## src/rtl/multi_nch_disp.sv

```systemverilog
// Multi-channel display multiplexer: manual channel select or timed auto-scan, registered outputs.
// Define MULTI_NCH_DISP_AUTOSCAN_EN to build the AUTO state and dwell counter.
module multi_nch_disp #(
  parameter int unsigned CH    = 8,
  parameter int unsigned DW    = 32,
  parameter int unsigned DWELL = 50_000_000
) (
  input  logic                   clk,
  input  logic                   rst,
  input  logic                   EN,
  input  logic [$clog2(CH)-1:0]  Test,
  input  logic                   auto,
  input  logic [DW-1:0]          Data0,
  input  logic [(CH-1)*DW-1:0]   Test_data,
  input  logic [CH*8-1:0]        point_in,
  input  logic [CH*8-1:0]        LES,
  output logic [DW-1:0]          Disp_num,
  output logic [7:0]             point_out,
  output logic [7:0]             blink_out,
  output logic [$clog2(CH)-1:0]  cur_ch
);

  localparam int unsigned SW = $clog2(CH);
  localparam logic [DW-1:0] DispRst = DW'(32'hAA5555AA);

  logic [DW-1:0] disp_q;
  logic [7:0]    blink_q;
  logic [7:0]    point_q;

  logic [SW-1:0] test_ch;
  logic [SW-1:0] ch_d;
  logic [DW-1:0] disp_sel;
  logic [7:0]    point_sel;
  logic [7:0]    blink_sel;

  // Out-of-range manual selects fall back to channel 0.
  always_comb begin
    test_ch = Test;
    if (32'(Test) >= CH) begin
      test_ch = '0;
    end
  end

`ifdef MULTI_NCH_DISP_AUTOSCAN_EN
  localparam int unsigned CW = (DWELL > 1) ? $clog2(DWELL) : 1;

  typedef enum logic [0:0] {StManual, StAuto} state_e;

  state_e        state_q, state_d;
  logic [CW-1:0] cnt_q, cnt_d;

  always_comb begin
    state_d = state_q;
    cnt_d   = '0;
    ch_d    = test_ch;
    unique case (state_q)
      StManual: begin
        if (auto) begin
          state_d = StAuto;
          ch_d    = cur_ch;
        end
      end
      StAuto: begin
        if (!auto) begin
          state_d = StManual;
        end else if (cnt_q == CW'(DWELL - 1)) begin
          ch_d = (cur_ch == SW'(CH - 1)) ? '0 : cur_ch + 1'b1;
        end else begin
          ch_d  = cur_ch;
          cnt_d = cnt_q + 1'b1;
        end
      end
      default: begin
        state_d = StManual;
      end
    endcase
  end
`else
  logic unused_auto;
  assign unused_auto = auto;

  always_comb begin
    ch_d = test_ch;
  end
`endif

  // Channel 0 comes from the latched CPU registers; others pass straight through.
  always_comb begin
    disp_sel  = disp_q;
    point_sel = point_q;
    blink_sel = blink_q;
    for (int unsigned k = 1; k < CH; k++) begin
      if (32'(ch_d) == k) begin
        disp_sel  = Test_data[(k-1)*DW +: DW];
        point_sel = point_in[k*8 +: 8];
        blink_sel = LES[k*8 +: 8];
      end
    end
  end

  always_ff @(posedge clk) begin
    if (rst) begin
      disp_q    <= DispRst;
      blink_q   <= 8'hFF;
      point_q   <= 8'h00;
      cur_ch    <= '0;
      Disp_num  <= DispRst;
      point_out <= 8'h00;
      blink_out <= 8'hFF;
`ifdef MULTI_NCH_DISP_AUTOSCAN_EN
      state_q   <= StManual;
      cnt_q     <= '0;
`endif
    end else begin
      if (EN) begin
        disp_q  <= Data0;
        blink_q <= LES[7:0];
        point_q <= point_in[7:0];
      end
      cur_ch    <= ch_d;
      Disp_num  <= disp_sel;
      point_out <= point_sel;
      blink_out <= blink_sel;
`ifdef MULTI_NCH_DISP_AUTOSCAN_EN
      state_q   <= state_d;
      cnt_q     <= cnt_d;
`endif
    end
  end

endmodule

```

## config.mk

```make
export PLATFORM = asap7
export DESIGN_NAME = multi_nch_disp
export DESIGN_NICKNAME = d
export VERILOG_FILES = /design/src/rtl/multi_nch_disp.sv
export SDC_FILE = /design/constraint.sdc
export NUM_CORES = 1
export LEC_CHECK = 0
export ABC_AREA = 1
export BUFFER_PORTS_ARGS = -buffer_cell BUFx4_ASAP7_75t_R
export CAP_MARGIN = 20
export CELL_PAD_IN_SITES_DETAIL_PLACEMENT = 0
export CELL_PAD_IN_SITES_GLOBAL_PLACEMENT = 1
export CORE_MARGIN = 1.2
export CORE_UTILIZATION = 39
export CORNER = TC
export CTS_CLUSTER_SIZE = 24
export DETAILED_ROUTE_END_ITERATION = 10
export HOLD_SLACK_MARGIN = 15.0
export PLACE_DENSITY_LB_ADDON = 0.1
export SYNTH_ARGS = -nofsm -noshare
export SYNTH_HDL_FRONTEND = slang
export SYNTH_SLANG_ARGS = --single-unit
```

## constraint.sdc

```tcl
# times in ps, capacitances in fF
create_clock -name clk -period 780 [get_ports clk]
set_input_delay 156 -clock clk [delete_from_list [all_inputs] [get_ports clk]]
set_output_delay 156 -clock clk [all_outputs]
set_load 5 [all_outputs]
```

==> results of run 1 <==
critical path: stages:
cell	delay (ps)
BUFx4	22
INVx4	40
NAND2x2	99
NOR2x2	110
INVx3	100
OAI21x1	33
AOI21x1	20
AOI21x1	15
AOI21x1	23
OAI21x1	14
power breakdown:
group          leakage (nW)  total, W  internal [W]  switching [W]
clock                  2.99  0.000106     0.0000537      0.0000526
combinational           124  0.000205      0.000103       0.000102
sequential             22.3  0.000168      0.000164     0.00000442
cell families (layout without fill, tap and decap cells):
family | count (synthesis) | after routing | synth area share, %
buffers and inverters | 214 | 576 | 10.8
and+or+nand+nor | 156 | 156 | 14.0
DFF | 99 | 99 | 23.4
AOI/OAI and AO/OA | 576 | 576 | 51.9
path summary, 6_finish.rpt:
check | from | to | slack [ps] | depth (start not counted)
max | Test[2] | blink_out[2] | 159 | 10
min | disp_q[31] | disp_q[31] | 51 | 1
max reg2reg | disp_q[16] | Disp_num[16] | 584 | 7
min reg2reg | disp_q[31] | disp_q[31] | 51 | 1
final cells by class:
type                            instances  share of cell area (%)
Clock buffer                           15                    1.29
Clock inverter                          1                  0.0436
Inverter                              109                    2.94
Multi-Input combinational cell        732                    48.7
Sequential cell                        99                    17.3
Tap cell                              130                    2.27
Timing Repair Buffer                  451                    27.5
placed cells by master (no fill, tap or decap), drive strengths merged:
cell type	synthesis	layout
NOR2	55	55
NAND2	2	2
BUF	105	466
INV	109	110
DFFHQN	99	99
OA21	72	72
AOI21	240	240
NOR3	24	24
AND3	2	2
AO21	72	72
NAND3	24	24
OAI21	192	192
AND2	24	24
OR3	25	25
layer usage:
| layer | global-route usage (%) | up-vias | wire [microns] |
|---|---|---|---|
| M3 | 15.7 | 706 | 1350 |
| M2 | 29.1 | 5647 | 1700 |
| M7 | 0 | - | 3 |
| M1 | - | 4289 | - |
| M5 | 11.7 | 4 | 693 |
| M6 | 0 | 2 | 0 |
| M4 | 5.09 | 328 | 431 |
flip-flops by register name, summed over array words and instances (netlist names):
register / cells
disp_q: 32
point_q: 8
cur_ch: 3
blink_q: 8
Disp_num: 32
blink_out: 8
point_out: 8
through the flow:
step	area, sq um	instances	setup slack (ps)	hold slack (ps)	total power [W]
floorplan	123	1045	410	50.8	0.000299
global placement	165	1521	99.9	51.9	0.000379
detailed placement	165	1521	98.7	52.5	0.000380
CTS	167	1537	176	51.8	0.000483
global route	167	1537	141	52.5	0.000496
finish	167	1537	159	51.4	0.000480
==> PnR_summary.wiki, run 1 <==
{| class="wikitable"
! Metric !! Value
|-
| Top-count cell post-synth || AOI21x1
|-
| Count of distinct cell types in the synthesized netlist || 25
|-
| Area occupied by multi-input gates || 81.3 sq um
|-
| Maximum clock rate || around 1600 MHz
|-
| Largest vdd supply drop || 0.878 mV
|-
| Unrepaired setup endpoints after global routing || no
|-
| Class of the worst hold path || flip-flop to flip-flop
|-
| Die area || 408 sq um
|-
| Most frequent cells after synthesis || AOI21x1 (240), OAI21x1 (192), INVx1 (106)
|-
| HPWL after detailed placement || around 3300 microns
|-
| CTS H-tree depth || 3
|-
| Clock latency of the later-clocked register in the worst-skew pair || around 70 ps
|-
| Status || complete, no violations
|-
| Final Core Density || 53.7%
|-
| Number of gates given a new drive strength after cts || 0
|-
| Final cycle utilization of the critical path || 79.6%
|-
| Effective utilization at floorplan || around 40%
|-
| Pin count of the biggest net entering global routing || 97
|-
| 1st-pass router iterations || 4
|-
| Netlist area before placement || 123 sq um
|-
| Number of global-route vias before repair || 10,300
|-
| Slew at the pin with the worst max-slew slack || 305 ps
|-
| Site row count || 65
|-
| Placer congestion estimate || 0.593
|-
| Share of cells above drive strength 1 || 40.7%
|-
| Clock input transition at the sequential cells of the worst setup and hold paths || between 20 and 30 ps
|-
| Die extent in x || 20.2 microns
|-
| Maximum capacitance violations || 0
|-
| Leakage Power || approximately 150 nW
|-
| Synth Flop Type || DFFHQNx1
|-
| Net count of the finished layout || 1,793
|-
| Post-CTS Hold Fix Bufs || 0
|-
| Routed via count || between 10,000 and 15,000
|-
| Worst-path maximum fanout || 52
|-
| Share of synthesized area occupied by flip-flops and latches || 23.4%
|-
| Library cell occupying the most area in the post-synthesis netlist || DFFHQNx1
|-
| Total clock buffers created by CTS || 9
|-
| Max transition margin || 4.59%
|-
| Max-slew violation count || 0
|-
| # clock sinks || 99
|-
| Startpoint types || input pin
|-
| Post-synth ARST share || 0%
|-
| TritonCTS clock tree || built
|-
| Flop and latch count out of synthesis || 99
|-
| IO Count || 442
|-
| Average footprint of a synthesized cell || 0.118 sq um
|-
| Routed wire length || 4170 microns
|-
| Remaining Overflow, GRT || 0
|-
| Setup tns final || 0 ps
|-
| Count of buffers added by post-CTS timing repair for setup || 0
|-
| Number of design rule violations left after detail routing || 0
|-
| Area contributors post-synth || DFFHQNx1 (23%), AOI21x1 (23%), OAI21x1 (18%)
|-
| Worst path arrival time || a little under 700 ps
|-
| Remaining antenna violation count after routing || 0
|-
| Hold violation total from the final report || 0
|-
| Worst clock skew || around 4.2 ps
|-
| Area growth from synthesis to layout || 35.3%
|-
| GRT Overall Usage || between 10% and 20%
|-
| First-iteration detailed-routing DRC count || 159
|-
| Footprint of the flip-flops and latches || 28.9 sq um
|-
| Area of the core region || 311 sq um
|-
| Crit path capture type || flip-flop
|-
| Critical path required time || around 850 ps
|-
| Final Critical Period || 621 ps
|-
| Post-Synthesis Cells || 1,045
|-
| Average routed wire per standard cell || 2.72 microns
|-
| Setup-failing EPs final || 0
|-
| Clk buf depth || 2
|-
| Root buffer selected by CTS || BUFx4
|-
| Count of input and output buffers || 440
|-
| Number of antenna cells inserted || 0
|-
| Share of Yosys cell area claimed by the top area cell type || 23.4%
|-
| Startpoint-to-endpoint class of the critical path || input pin to flip-flop
|-
| Die height || 20.2 microns
|-
| Detail-routed via count per cell || 7.14
|-
| Synth warnings || 1
|-
| PwrDens || 2870 nW/um^2
|-
| Final-layout fill cell count || approximately 1,800
|-
| Global-route wire length before repair || 6050 microns
|-
| Syn_nets || 1,436
|}
Note: power is estimated with default switching activity, not from simulation.
==> run 2: changes to the inputs <==
--- a/config.mk
+++ b/config.mk
@@ -11,7 +11,7 @@
 export CELL_PAD_IN_SITES_DETAIL_PLACEMENT = 0
 export CELL_PAD_IN_SITES_GLOBAL_PLACEMENT = 1
 export CORE_MARGIN = 1.2
-export CORE_UTILIZATION = 39
+export CORE_UTILIZATION = 36
 export CORNER = TC
 export CTS_CLUSTER_SIZE = 24
 export DETAILED_ROUTE_END_ITERATION = 10
==> constraint.sdc (replaced) <==
# times in ps, capacitances in fF
create_clock -name clk -period 640 [get_ports clk]
set_input_delay 128 -clock clk [delete_from_list [all_inputs] [get_ports clk]]
set_output_delay 128 -clock clk [all_outputs]
set_load 5 [all_outputs]
==> PnR_summary.wiki, run 2 (same netlist as run 1, synthesis figures left out) <==
{| class="wikitable"
! Metric !! Value
|-
| Commonest cells after routing, fill and taps aside || BUFx4 (449), AOI21x1 (240), OAI21x1 (192), INVx1 (102), DFFHQNx1 (99)
|-
| Bufs and invs on worst path || 3
|-
| Root buffer selected by CTS || BUFx4
|-
| CTS H-tree depth || 3
|-
| Largest vdd supply drop || 1.04 mV
|-
| Total clock buffers created by CTS || 9
|-
| GRT Overall Usage || between 10 and 15%
|-
| First-iteration detailed-routing DRC count || 159
|-
| Worst clock skew || about 3.1 ps
|-
| Global-route wire length before repair || 6040 microns
|-
| Logic depth of the worst path, buffers included || 10
|-
| Leakage Power || 150 nW
|-
| Remaining antenna violation count after routing || 0
|-
| IO Count || 442
|-
| Number of antenna cells inserted || 0
|-
| Startpoint types || input pin
|-
| Clock latency of the later-clocked register in the worst-skew pair || slightly below 70 ps
|-
| PwrDens || 3370 nW/um^2
|-
| Worst-path cell chain || BUFx4 > INVx4 > NAND2x2 > NOR2x2 > INVx3 > OAI21x1 > AOI21x1 > AOI21x1 > AOI21x1 > OAI21x1
|-
| Die area || approximately 440 sq um
|-
| Slew at the pin with the worst max-slew slack || around 250 ps
|-
| Unrepaired setup endpoints after global routing || no
|-
| Leading cell type in the layout, fill and taps excluded || BUFx4
|-
| Number of design rule violations left after detail routing || 0
|-
| Detail-routed via count per cell || approximately 7.1
|-
| Routed via count || 10,900
|-
| Number of gates given a new drive strength after cts || 0
|-
| Max transition margin || 21.0%
|-
| Final cycle utilization of the critical path || a little under 80%
|-
| Most used cell, CP || AOI21x1
|-
| Hold violation total from the final report || 0
|-
| Crit path capture type || flip-flop
|-
| Setup-failing EPs final || 0
|-
| Count of input and output buffers || 440
|-
| Final Core Density || approximately half
|-
| TritonCTS clock tree || built
|-
| Registers with the most flip-flops || Disp_num: 32 flops, disp_q: 32 flops
|-
| Clk buf depth || 2
|-
| HPWL after detailed placement || between 3000 and 4000 microns
|-
| Area of the core region || 339 sq um
|-
| Effective utilization at floorplan || 36.4%
|-
| Routed wire length || 4220 microns
|-
| Pin count of the biggest net entering global routing || 74
|-
| Number of global-route vias before repair || 10,200
|-
| Final standard cell area without fillers || 167 sq um
|-
| Status || complete, no violations
|-
| Average routed wire per standard cell || roughly 2.7 microns
|-
| Remaining Overflow, GRT || 0
|-
| Worst path arrival time || 564 ps
|-
| Dominant delay contributor by cell family on the critical path || simple AND/OR/NAND/NOR gates
|-
| Placed Instance Area || 166 sq um
|-
| Worst hold slack across all endpoints || approximately 51 ps
|-
| Worst-path maximum fanout || 34
|-
| Die height || 20.9 microns
|-
| Count of buffers added by post-CTS timing repair for setup || 0
|-
| Area growth from synthesis to layout || 35.6%
|-
| Site row count || 68
|-
| Final Critical Period || 500 ps
|-
| Critical path required time || 704 ps
|-
| # clock sinks || 99
|-
| Startpoint-to-endpoint class of the critical path || input pin to flip-flop
|-
| Die extent in x || 20.9 microns
|-
| Max-slew violation count || 0
|-
| Hold path depth || 1
|-
| Net count of the finished layout || 1,799
|-
| Placer congestion estimate || 0.586
|-
| 1st-pass router iterations || 4
|-
| Maximum capacitance violations || 0
|-
| Clock input transition at the sequential cells of the worst setup and hold paths || 29 ps
|-
| Highest cell delay on the worst timing path || 100 ps
|-
| Class of the worst hold path || flip-flop to flip-flop
|-
| Worst-path cell with the longest stage delay || INVx3
|-
| Post-CTS Hold Fix Bufs || 0
|-
| Share of cells above drive strength 1 || 40.9%
|-
| Count of cells along the worst register-to-register path || 7
|-
| Setup tns final || 0 ps
|-
| Maximum clock rate || about 2000 MHz
|}
-- run 2: changes by cell type in the layout (fill, tap and decap cells not counted), sizes merged --
cell  previous run  this run
BUF            466       473
INV            110       109
-- run 2: path summary, 6_finish.rpt --
| check | slack (ps) | to | from |
|---|---|---|---|
| setup / recovery | 140 | Disp_num[29] | Test[2] |
| hold reg to reg | 51 | blink_q[0] | blink_q[0] |
| setup reg to reg | 447 | Disp_num[17] | disp_q[17] |
| hold / removal | 51 | blink_q[0] | blink_q[0] |
-- run 2: area by class of cell --
cell class                      instances  area, sq um
Clock buffer                           16         1.78
Fill cell                            1915          172
Inverter                              109         4.91
Multi-Input combinational cell        732         81.3
Sequential cell                        99         28.9
Tap cell                              136         3.97
Timing Repair Buffer                  457         46.6
-- run 2: where the power goes --
group / switching, W / internal, W
sequential: 0.00000550 / 0.000200
combinational: 0.000125 / 0.000124
clock: 0.0000613 / 0.0000487
-- run 2: worst reg2reg max path: cells and delay by family, from the launching register on --
family	cells	stage delay, ps
AOI/OAI and AO/OA	6	111
buffers and inverters	1	17
DFF	1	52
-- run 2: stage by stage --
stage          worst slack, ps  power [W]  cells
2_1_floorplan              298   0.000364   1045
3_3_place_gp              68.3   0.000462   1533
3_5_place_dp              67.7   0.000463   1533
4_1_cts                    148   0.000569   1549
5_1_grt                    124   0.000586   1549
6_report                   140   0.000565   1549
-- run 2: metal layers --
metal / wire length (microns) / GRT usage [%] / up-vias
M7: 0 / 0 / -
M6: 0 / 0 / 0
M5: 655 / 10.5 / 2
M4: 416 / 4.57 / 338
M3: 1440 / 15.9 / 689
M2: 1700 / 27.0 / 5616
M1: - / - / 4301
